`config.mk`:
```
export PLATFORM = ihp-sg13g2
export DESIGN_NAME = quad_step_decoder
export DESIGN_NICKNAME = d
export VERILOG_FILES = /design/src/rtl/quad_step_decoder.sv
export SDC_FILE = /design/constraint.sdc
export NUM_CORES = 1
export LEC_CHECK = 0
export BUFFER_PORTS_ARGS = -buffer_cell sg13g2_buf_4
export CAP_MARGIN = 0
export CORE_MARGIN = 25
export CORE_UTILIZATION = 50
export DETAILED_ROUTE_END_ITERATION = 10
export PLACE_DENSITY = 0.76
export SYNTH_ARGS = -nofsm -noshare
export SYNTH_HDL_FRONTEND = slang
export SYNTH_SLANG_ARGS = --single-unit
```
`constraint.sdc`:
```
create_clock -name clk -period 1.01 [get_ports clk]
set_clock_uncertainty 0.2 [all_clocks]
set_input_delay 0.1515 -clock clk [delete_from_list [all_inputs] [get_ports clk]]
set_output_delay 0.1515 -clock clk [all_outputs]
set_load 0.02 [all_outputs]
```
`src/rtl/quad_step_decoder.sv`:
```
// Quadrature A/B front-end: two-flop synchronisers, per-phase glitch filters and an
// x4 Gray-code decoder producing registered inc/dec/err pulses plus a saturating error count.
module quad_step_decoder #(
  parameter int FILT = 3,
  parameter int ERRW = 8
) (
  input  logic            clk,
  input  logic            rst,
  input  logic            a_in,
  input  logic            b_in,
  input  logic            en,
  output logic            inc,
  output logic            dec,
  output logic            err,
  output logic            dir,
  output logic [ERRW-1:0] err_cnt
);

  localparam logic [3:0] FILT_LAST = 4'(FILT - 1);

  logic       a_meta_r, b_meta_r;
  logic       a_s, b_s;
  logic       a_f, b_f;
  logic [3:0] a_cnt_r, b_cnt_r;
  logic [1:0] ab_prev_r;

  logic [4:0] a_filt_nxt_s, b_filt_nxt_s;
  logic [1:0] step_s;
  logic       fwd_s, rev_s, ill_s, cnt_sat_s;

  // One filter step: returns {next filtered value, next disagreement count}.
  function automatic logic [4:0] filt_step(input logic s, input logic f, input logic [3:0] cnt);
    logic [4:0] r;
    if (s == f) begin
      r = {f, 4'd0};
    end else if (cnt == FILT_LAST) begin
      r = {s, 4'd0};
    end else begin
      r = {f, cnt + 4'd1};
    end
    return r;
  endfunction

  // Position of an AB pair along the forward cycle 00->01->11->10.
  function automatic logic [1:0] gray_pos(input logic [1:0] ab);
    logic [1:0] p;
    case (ab)
      2'b00:   p = 2'd0;
      2'b01:   p = 2'd1;
      2'b11:   p = 2'd2;
      2'b10:   p = 2'd3;
      default: p = 2'd0;
    endcase
    return p;
  endfunction

  // Two-stage synchronisers for both phases.
  always_ff @(posedge clk or posedge rst) begin
    if (rst) begin
      a_meta_r <= 1'b0;
      b_meta_r <= 1'b0;
      a_s      <= 1'b0;
      b_s      <= 1'b0;
    end else begin
      a_meta_r <= a_in;
      b_meta_r <= b_in;
      a_s      <= a_meta_r;
      b_s      <= b_meta_r;
    end
  end

  // Filter next-state for both phases.
  always_comb begin
    a_filt_nxt_s = filt_step(a_s, a_f, a_cnt_r);
    b_filt_nxt_s = filt_step(b_s, b_f, b_cnt_r);
  end

  // Filtered phases, their counters and the previous filtered pair.
  always_ff @(posedge clk or posedge rst) begin
    if (rst) begin
      a_f       <= 1'b0;
      b_f       <= 1'b0;
      a_cnt_r   <= 4'd0;
      b_cnt_r   <= 4'd0;
      ab_prev_r <= 2'b00;
    end else begin
      a_f       <= a_filt_nxt_s[4];
      a_cnt_r   <= a_filt_nxt_s[3:0];
      b_f       <= b_filt_nxt_s[4];
      b_cnt_r   <= b_filt_nxt_s[3:0];
      ab_prev_r <= {a_f, b_f};
    end
  end

  // Classify the move between previous and current filtered pair; a distance of two is illegal.
  always_comb begin
    step_s    = gray_pos({a_f, b_f}) - gray_pos(ab_prev_r);
    fwd_s     = 1'b0;
    rev_s     = 1'b0;
    ill_s     = 1'b0;
    cnt_sat_s = (err_cnt == {ERRW{1'b1}});
    case (step_s)
      2'd1:    fwd_s = 1'b1;
      2'd3:    rev_s = 1'b1;
      2'd2:    ill_s = 1'b1;
      default: begin
        fwd_s = 1'b0;
        rev_s = 1'b0;
        ill_s = 1'b0;
      end
    endcase
  end

  // Registered pulses, direction and saturating error count, all gated by en.
  always_ff @(posedge clk or posedge rst) begin
    if (rst) begin
      inc     <= 1'b0;
      dec     <= 1'b0;
      err     <= 1'b0;
      dir     <= 1'b0;
      err_cnt <= {ERRW{1'b0}};
    end else begin
      inc <= en & fwd_s;
      dec <= en & rev_s;
      err <= en & ill_s;
      if (en && fwd_s) begin
        dir <= 1'b1;
      end else if (en && rev_s) begin
        dir <= 1'b0;
      end else begin
        dir <= dir;
      end
      if (en && ill_s && !cnt_sat_s) begin
        err_cnt <= err_cnt + ERRW'(1);
      end else begin
        err_cnt <= err_cnt;
      end
    end
  end

endmodule

```
==> flow_metrics.tcl, run 1 <==
set metrics [dict create \
    status "complete, but fails checks" \
    violations "negative setup slack" \
    final_common_cell "buf_1" \
    place_ws_ps -158.5 \
    crit_arrival_ps 1050 \
    via_per_inst 5.651 \
    min_period_over_period_pct 113.3 \
    drc 0 \
    gr-usage-all-layers_pct 4.006 \
    synth_cells 105 \
    maxCapViolations 0 \
    dr_total_vias 955 \
    io_buffers 16 \
    htree_levels 2 \
    fmax_ghz 0.8736 \
    ant_nets 0 \
    maxSlewHeadroom_pct 92.04 \
    finalHoldViolations 0 \
    hp-start "b_meta_r$_DFF_PP0_" \
    nets 174 \
    clkSinkCount 28 \
    wl_per_cell_um 22.88 \
    cts_tree "built" \
    grt_pass1_vias 959 \
    post_synth.cell_area_avg_sq_um 21.05 \
    hold_path_class "flop to flop" \
    die_h_um 116.5 \
    grt_overflow 0 \
    syn-num-nets 110 \
    grt_setup_unrepaired "true" \
    worst_ep_required_time_ps 920 \
    yosysWarnings 1 \
    die_w_um 116.5 \
    worst_pin_slew_ps 199.7 \
    r2r-start "err_cnt[2]$_DFFE_PP0P_" \
    ir_drop_mv 19.01 \
    leakage_nw 100.9 \
    n_antenna_cell 0 \
    place_area_sq_um 2702 \
    crit_start "err_cnt[2]$_DFFE_PP0P_" \
    power_density_nw_per_um2 1267 \
    fin_ws_ps -134.7 \
    drt_iter0_markers 28 \
    fin_crit_ps 1145 \
    area_growth_pct 34.65 \
    rows 17 \
    numCtsBuffers 5 \
    yosysSeqAreaShare_pct 62.07 \
    n_tap_cell 0 \
    start_util_pct 52.30 \
    finalMaxSlewViolations 0 \
    clockBufferDepth 2 \
    dr_wl_metal3_mm 1.681 \
    metal2Wirelength_mm 2.079 \
    synth-seq-cells 28 \
    drive_gt1_share_pct 30.77 \
    grt_max_degree 9 \
    worstSetupPathType "flop to flop" \
    setup_viol 9 \
    grt_pass1_wl_mm 6.098 \
    syn_area_sq_um 2210 \
    start_kind "flop" \
    clkTransAtPathRegs_ps 80 \
    core_area_sq_um 4226 \
    final_area_sq_um 2976 \
    pin_count 17 \
    metal4_length_um 106 \
    setup-tns-final_ps -647.1 \
    dieArea_sq_um 13570 \
    clk_latency_ps 210 \
    first_pass_iters 4 \
    cts_root_buffer "buf_2" \
    critPathMaxFanout 3 \
    gp_congestion 0.4800 \
    dpl.hpwl_mm 2.729 \
    wirelength_mm 3.867 \
    synth_cell_types 21 \
    end_kind "flop" \
    drv_fanout 0 \
    antenna_found_initial 0 \
    mostFrequentLayoutCells "27 x buf_1, 17 x dfrbpq_1, 17 x buf_4" \
]
[repair_timing]
| item | in CTS | in global routing |
|---|---|---|
| hold buffers | 4 | 0 |
| resized for setup | 5 | 14 |
| setup endpoints to repair | 15 | 18 |
| pin swaps | 4 | 6 |
| setup buffers | 4 | 6 |
| endpoints found under the hold margin | 6 | 0 |
[critical path, stage by stage (launching register included)]
cell and delay [ps]:
dfrbpq_2 210, nand4_1 170, buf_2 140, nor4_2 130, mux2_1 200
[routing by layer]
layer / global-route usage [%] / vias up / share of wire, %
Metal3: 6.371 / 23 / 43
Metal5: 0 / - / 0
Metal2: 10.07 / 421 / 54
Metal4: 0 / 0 / 2.7
Metal1: - / 511 / -
[worst paths after layout]
| kind | endpoint | slack, ps | cells past startpoint |
|---|---|---|---|
| max | err_cnt[5]$_DFFE_PP0P_ | -130 | 4 |
| min | b_s$_DFF_PP0_ | 6 | 0 |
| max reg2reg | err_cnt[5]$_DFFE_PP0P_ | -130 | 4 |
| min reg2reg | b_s$_DFF_PP0_ | 6 | 0 |
| max in group asynchronous | a_f$_DFFE_PP0P_ | 190 | 3 |
| min in group asynchronous | a_cnt_r[1]$_DFF_PP0_ | 50 | 3 |
[registers in the layout, summed over array words and instances, names as in the netlist]
| signal | cells |
|---|---|
| ab_prev_r | 2 |
| b_cnt_r | 4 |
| err | 1 |
| inc | 1 |
| err_cnt | 8 |
| a_cnt_r | 4 |
| dec | 1 |
| b_meta_r | 1 |
| dir | 1 |
| a_f | 1 |
| b_f | 1 |
| a_meta_r | 1 |
| a_s | 1 |
| b_s | 1 |
[logic make-up after synthesis]
family,synth area share (%)
AND/OR/NAND/NOR,16.75
AO/OA/AOI/OAI,5.090
flip-flops,62.07
buffers and inverters,1.232
multiplexers,8.292
XOR/XNOR,6.568
[report_power, final]
part           switching (W)  internal (W)  total [W]
Combinational       0.000633      0.000675    0.00131
Sequential          0.000158       0.00196    0.00212
Clock               0.000219      0.000122   0.000341
[Yosys cell counts]
cell type | instances | area [sq um]
a21o_1 | 1 | 12.70
inv_1 | 5 | 27.22
xnor2_1 | 6 | 87.09
nor3_1 | 2 | 18.14
nor2_1 | 9 | 65.32
a21oi_1 | 3 | 27.22
o21ai_1 | 8 | 72.58
nor4_2 | 1 | 21.77
mux2_2 | 1 | 19.96
mux2_1 | 9 | 163.3
dfrbpq_1 | 28 | 1372
nand3b_1 | 2 | 25.40
nand4_1 | 2 | 21.77
nand2_1 | 7 | 50.80
xor2_1 | 4 | 58.06
nor2b_1 | 3 | 27.22
nand3_1 | 5 | 45.36
nor3_2 | 1 | 16.33
nor4_1 | 3 | 32.66
nand2b_1 | 3 | 27.22
and2_1 | 2 | 18.14
[cell type report]
cell class                      instances  area (sq um)
Sequential cell                        28          1392
Fill cell                             188          1250
Multi-Input combinational cell         72         843.7
Timing Repair Buffer                   57         651.4
Clock buffer                            7         59.88
Inverter                                5         29.03
[per-stage QoR]
| step | std cells | hold slack (ps) | util, % | power, W |
|---|---|---|---|---|
| finish | 169 | 5.997 | 70.42 | 0.003770 |
| global route | 169 | 16.23 | 70.42 | 0.003963 |
| CTS | 165 | 8.168 | 67.80 | 0.003695 |
| detailed placement | 151 | -14.24 | 63.93 | 0.003342 |
| global placement | 151 | -14.10 | 63.93 | 0.003283 |
| floorplan | 105 | -16.42 | - | 0.002765 |
(Power assumes the default switching activity.)
==> run 2: changes to the inputs <==
Settings changed: ABC_AREA set to 1, TNS_END_PERCENT set to 1.
==> flow_metrics.tcl, run 2 <==
set metrics [dict create \
    status "complete, but fails checks" \
    violations "negative hold slack, negative setup slack" \
    use_metal2_pct 11.09 \
    worst_ep_required_time_ps 910 \
    metal2Wirelength_mm 2.193 \
    power.share.sequential_pct 57.5 \
    antenna_found_initial 0 \
    maxCapViolations 0 \
    yosysSeqAreaShare_pct 62.43 \
    place_ws_ps -161.7 \
    fin_crit_ps 1198 \
    synth-seq-cells 28 \
    dr_total_vias 923 \
    maxSlewHeadroom_pct 90.60 \
    leakage_nw 103.4 \
    yosysTopAreaCell "dfrbpq_1" \
    place_area_sq_um 2653 \
    wl_per_cell_um 20.13 \
    drc 0 \
    fillCellCount 203 \
    post_synth.cell_area_avg_sq_um 17.86 \
    reg_top3 "err_cnt: 8 flops, a_cnt_r: 4 flops, b_cnt_r: 4 flops" \
    rows 17 \
    hold_buffers 4 \
    dieArea_sq_um 13520 \
    hold_slack_ps -5.092 \
    ir_drop_mv 6.497 \
    grtUsagemetal4_pct 0 \
    start_kind "flop" \
    final_area_sq_um 2869 \
    die_w_um 116.3 \
    crit_start "err_cnt[0]$_DFFE_PP0P_" \
    hold_path_class "primary input to flop" \
    critPathMaxFanout 3 \
    end_kind "flop" \
    regMostFlops "err_cnt" \
    wirelength_mm 3.643 \
    crit_arrival_ps 1100 \
    dr_wl_metal3_mm 1.413 \
    mostFrequentLayoutCells "23 x dfrbpq_1, 22 x nand2_1, 22 x buf_1" \
    synth_ff_type "dfrbpq_1" \
    first_pass_iters 4 \
    setup_viol 12 \
    pin_count 17 \
    syn-num-nets 128 \
    worst_pin_slew_ps 235.8 \
    synth.most_common_cell "dfrbpq_1" \
    final_common_cell "dfrbpq_1" \
    setup-tns-final_ps -1468 \
    grt_pass1_vias 980 \
    fmax_ghz 0.8350 \
    grt_overflow 0 \
    clk_latency_ps 210 \
    core_area_sq_um 4226 \
    gr-usage-all-layers_pct 4.007 \
    largest_reg_flops 8 \
    internal_power_w 0.002555 \
    min_path_cells 4 \
    worstSetupPathType "flop to flop" \
    synth_cell_types 17 \
    finalHoldViolations 1 \
    grt_max_degree 9 \
    syn_area_sq_um 2197 \
    clockBufferDepth 2 \
    io_buffers 16 \
    pwr-share-comb_pct 32.3 \
    finalMaxSlewViolations 0 \
    yosysWarnings 1 \
    metal4_length_um 36 \
    numCtsBuffers 5 \
    drv_fanout 0 \
    hp-start "en" \
    grt-busiest-layer "Metal2" \
    min_period_over_period_pct 118.6 \
    ff2ff_path_depth 6 \
    r2r-start "err_cnt[0]$_DFFE_PP0P_" \
    clkSinkCount 28 \
    grt_use_metal3_pct 5.590 \
    htree_levels 2 \
    synthTopCellsByCount "28 x dfrbpq_1, 23 x nand2_1, 19 x inv_1, 11 x nor2_1, 8 x nand3_1" \
    cts_tree "built" \
    clkTransAtPathRegs_ps 80 \
    grt_pass1_wl_mm 6.026 \
    via_per_inst 5.099 \
    p_sw_w 0.0009111 \
    fin_cells 181 \
    die_h_um 116.3 \
    gp_congestion 0.4844 \
    drt_iter0_markers 62 \
    place.detailed.instances 165 \
    synth_cells 123 \
    switching_share_pct 26.28 \
    fin_ws_ps -187.7 \
    n_tap_cell 0 \
    cts_root_buffer "buf_2" \
    start_util_pct 52.00 \
    area_growth_pct 30.55 \
    dpl.hpwl_mm 2.745 \
    ant_nets 0 \
    synthTopCellsByArea "dfrbpq_1 62%, nand2_1 7.6%, inv_1 4.7%" \
    p_clk_share_pct 10.2 \
    power_density_nw_per_um2 1208 \
    grt_setup_unrepaired "true" \
    n_antenna_cell 0 \
    nets 185 \
    yosysTopAreaCellShare_pct 62.43 \
    drive_gt1_share_pct 23.76 \
]
==> run 2: cell types whose count changed after synthesis, moves of 2 or more <==
cell,before,now
and2_1,2,0
inv_1,5,19
mux2_1,9,2
nand2_1,7,23
nand2b_1,3,1
nand3_1,5,8
nand3b_1,2,0
nor2_1,9,11
nor3_1,2,5
nor4_1,3,1
o21ai_1,8,3
==> run 2: routing by layer <==
layer | part of all wire, % | up-vias
Metal3 | 39 | 12
Metal1 | - | 524
Metal2 | 60 | 387
Metal4 | 0.99 | 0
Metal5 | 0 | -
==> run 2: what timing repair did <==
action                                  in CTS  in global routing
endpoints found under the setup margin      15                 25
gates resized for setup                      1                 11
pin swaps                                    3                  6
hold endpoints to repair                     5                  1
setup buffers                                3                  1
==> run 2: cell families (layout without fill, tap and decap cells) <==
group,Yosys count,in the layout,share of synthesized area [%]
XOR/XNOR,11,11,7.267
flip-flops,28,28,62.43
AO/OA/AOI/OAI,7,7,2.890
AND/OR/NAND/NOR,56,56,21.06
multiplexers,2,2,1.652
buffers and inverters,19,77,4.707
==> run 2: power groups by stage <==
stage / Clock [W] / Combinational (W) / Sequential (W)
final: 0.000353 / 0.00112 / 0.00199
after detailed placement: 0 / 0.00106 / 0.00202
after global placement: 0 / 0.00101 / 0.00201
after CTS: 0.000368 / 0.00108 / 0.00198
after floorplan: 0 / 0.000569 / 0.00209
after global routing: 0.000404 / 0.00125 / 0.00201
==> run 2: final cells by class <==
type	count	area, sq um	area share [%]
Sequential cell	28	1381	48.13
Timing Repair Buffer	50	578.8	20.18
Clock buffer	8	67.13	2.340
Inverter	19	105.2	3.669
Multi-Input combinational cell	76	736.6	25.68
==> run 2: worst paths after layout <==
check / endpoint / slack (ps)
worst max-delay path: err_cnt[6]$_DFFE_PP0P_ / -190
worst min-delay path: err$_DFF_PP0_ / -5
worst max register to register: err_cnt[6]$_DFFE_PP0P_ / -190
worst min register to register: a_s$_DFF_PP0_ / 10
max in group asynchronous: b_cnt_r[3]$_DFF_PP0_ / 250
min in group asynchronous: err$_DFF_PP0_ / 50
==> run 2: metrics by stage <==
step / power, W / util (%)
2_1_floorplan: 0.002655 / -
3_3_place_gp: 0.003011 / 62.77
3_5_place_dp: 0.003075 / 62.77
4_1_cts: 0.003429 / 66.85
5_1_grt: 0.003670 / 67.88
6_report: 0.003467 / 67.88
==> run 2: worst max-delay path, cell delays in order (launching register included) <==
cell	delay, ps
dfrbpq_2	210
nand3_1	130
buf_2	120
nor4_1	170
nand2_1	110
nor3_1	100
nor2_1	60
==> run 3: changes to the inputs <==
Settings changed: CORE_MARGIN 25 to 20.
==> flow_metrics.tcl, run 3 (synthesized netlist as in run 2, its figures left out) <==
set metrics [dict create \
    status "complete, but fails checks" \
    violations "negative hold slack, negative setup slack" \
    n_tap_cell 0 \
    grt_max_degree 9 \
    drt_iter0_markers 45 \
    grt_pass1_wl_mm 5.580 \
    antenna_found_initial 0 \
    path_delay_family "simple AND/OR/NAND/NOR gates" \
    setup-tns-final_ps -1336 \
    leakage_nw 88.24 \
    clkSinkCount 28 \
    hold_buffers 3 \
    maxSlewHeadroom_pct 92.70 \
    rows 16 \
    cts_tree "built" \
    n_antenna_cell 0 \
    fin_ws_ps -187.3 \
    drive_gt1_share_pct 30.51 \
    ir_drop_mv 9.001 \
    numCtsBuffers 5 \
    start_kind "flop" \
    min_period_over_period_pct 118.5 \
    nets 181 \
    finalHoldViolations 1 \
    fin_crit_ps 1197 \
    crit_chain "nand3_1 > nor3_2 > nand4_1 > buf_4 > buf_4 > nand3_1 > nand2_1" \
    grt_setup_unrepaired "true" \
    wl_per_cell_um 19.82 \
    hold_path_class "primary input to flop" \
    gr-usage-all-layers_pct 4.677 \
    critPathMaxFanout 3 \
    clk_latency_ps 210 \
    mostFrequentLayoutCells "22 x dfrbpq_1, 19 x nand2_1, 18 x inv_1, 18 x buf_2, 17 x buf_4" \
    clockBufferDepth 2 \
    worst_ep_required_time_ps 910 \
    htree_levels 2 \
    via_per_inst 5.192 \
    wirelength_mm 3.509 \
    grt_overflow 0 \
    gp_congestion 0.4892 \
    reg_top3 "err_cnt: 8 flops, a_cnt_r: 4 flops, b_cnt_r: 4 flops" \
    drv_fanout 0 \
    cts_root_buffer "buf_2" \
    start_util_pct 55.25 \
    slowest_delay_ps 210 \
    path_buf_inv 2 \
    fmax_ghz 0.8352 \
    final_common_cell "dfrbpq_1" \
    clkTransAtPathRegs_ps 80 \
    first_pass_iters 4 \
    core_area_sq_um 3977 \
    power_density_nw_per_um2 1225 \
    grt_pass1_vias 896 \
    dr_total_vias 919 \
    io_buffers 16 \
    worstSetupPathType "flop to flop" \
    drc 0 \
    setup_viol 11 \
    maxCapViolations 0 \
    end_kind "flop" \
    dieArea_sq_um 11300 \
    pin_count 17 \
    worst_pin_slew_ps 183.0 \
    die_w_um 106.3 \
    dpl.hpwl_mm 2.591 \
    critical_path.slowest_cell "dfrbpq_2" \
    largest_reg_flops 8 \
    finalMaxSlewViolations 0 \
    place.detailed.instances 162 \
    crit_arrival_ps 1100 \
    regMostFlops "err_cnt" \
    ant_nets 0 \
    die_h_um 106.3 \
    fin_cells 177 \
    area_growth_pct 30.80 \
    hold_slack_ps -9.121 \
]
-- run 3: changes by cell type in the layout (fill, tap and decap cells not counted) --
cell / change
buf_1: -9
buf_2: +5
buf_4: +1
dfrbpq_1: -1
dfrbpq_2: +1
dlygate4sd3_1: -1
nand2_1: -3
nand2_2: +3
nor2_1: +1
nor2_2: -1
nor3_1: -1
nor3_2: +1
nor4_1: -1
nor4_2: +1
-- run 3: path summary, 6_finish.rpt --
kind | start | end | slack, ps | depth (start not counted)
worst max-delay path | err_cnt[0]$_DFFE_PP0P_ | err_cnt[2]$_DFFE_PP0P_ | -190 | 7
worst min-delay path | en | err$_DFF_PP0_ | -9 | 4
worst max register to register | err_cnt[0]$_DFFE_PP0P_ | err_cnt[2]$_DFFE_PP0P_ | -190 | 7
worst min register to register | b_meta_r$_DFF_PP0_ | b_s$_DFF_PP0_ | 10 | 0
max in group asynchronous | rst | a_cnt_r[0]$_DFF_PP0_ | 320 | 3
min in group asynchronous | rst | a_cnt_r[3]$_DFF_PP0_ | 80 | 2
-- run 3: metal layers --
| layer | global-route usage (%) | up-vias | wire, um |
|---|---|---|---|
| Metal1 | - | 516 | - |
| Metal5 | 0 | - | 0 |
| Metal4 | 0 | 0 | 112 |
| Metal3 | 6.616 | 17 | 1351 |
| Metal2 | 12.92 | 386 | 2045 |
-- run 3: final cells by class --
cell class / count / area, sq um
clock buffer: 8 / 67.13
fill: 176 / 1103
inverter: 19 / 105.2
multi-input combinational: 76 / 762.0
sequential: 28 / 1383
timing repair buffer: 46 / 557.0
-- run 3: report_power, final --
part	internal, W	switching [W]
Sequential	0.00189	0.000103
Combinational	0.000594	0.000582
Clock	0.000133	0.000218
Total	0.00262	0.000903
-- run 3: timing repair --
action | 4_1_cts | 5_1_grt
gates resized for setup | 6 | 18
endpoints found under the setup margin | 12 | 18
pin swaps | 7 | 12
hold endpoints to repair | 4 | 1
setup buffers | 4 | 1
-- run 3: worst reg2reg max path: cells and delay by family (launching register included) --
family | cells | stage delay (ps)
simple gates | 5 | 480
flops | 1 | 210
buf+inv | 2 | 190
-- run 3: metrics by stage --
| step | total power (W) | setup WS [ps] | cell area, sq um | utilization (%) |
|---|---|---|---|---|
| global route | 0.003705 | -251.2 | 2874 | 72.26 |
| floorplan | 0.002655 | -278.6 | 2203 | - |
| CTS | 0.003429 | -183.2 | 2807 | 70.57 |
| detailed placement | 0.003064 | -221.9 | 2635 | 66.24 |
| finish | 0.003520 | -187.3 | 2874 | 72.26 |
| global placement | 0.003012 | -146.7 | 2635 | 66.24 |
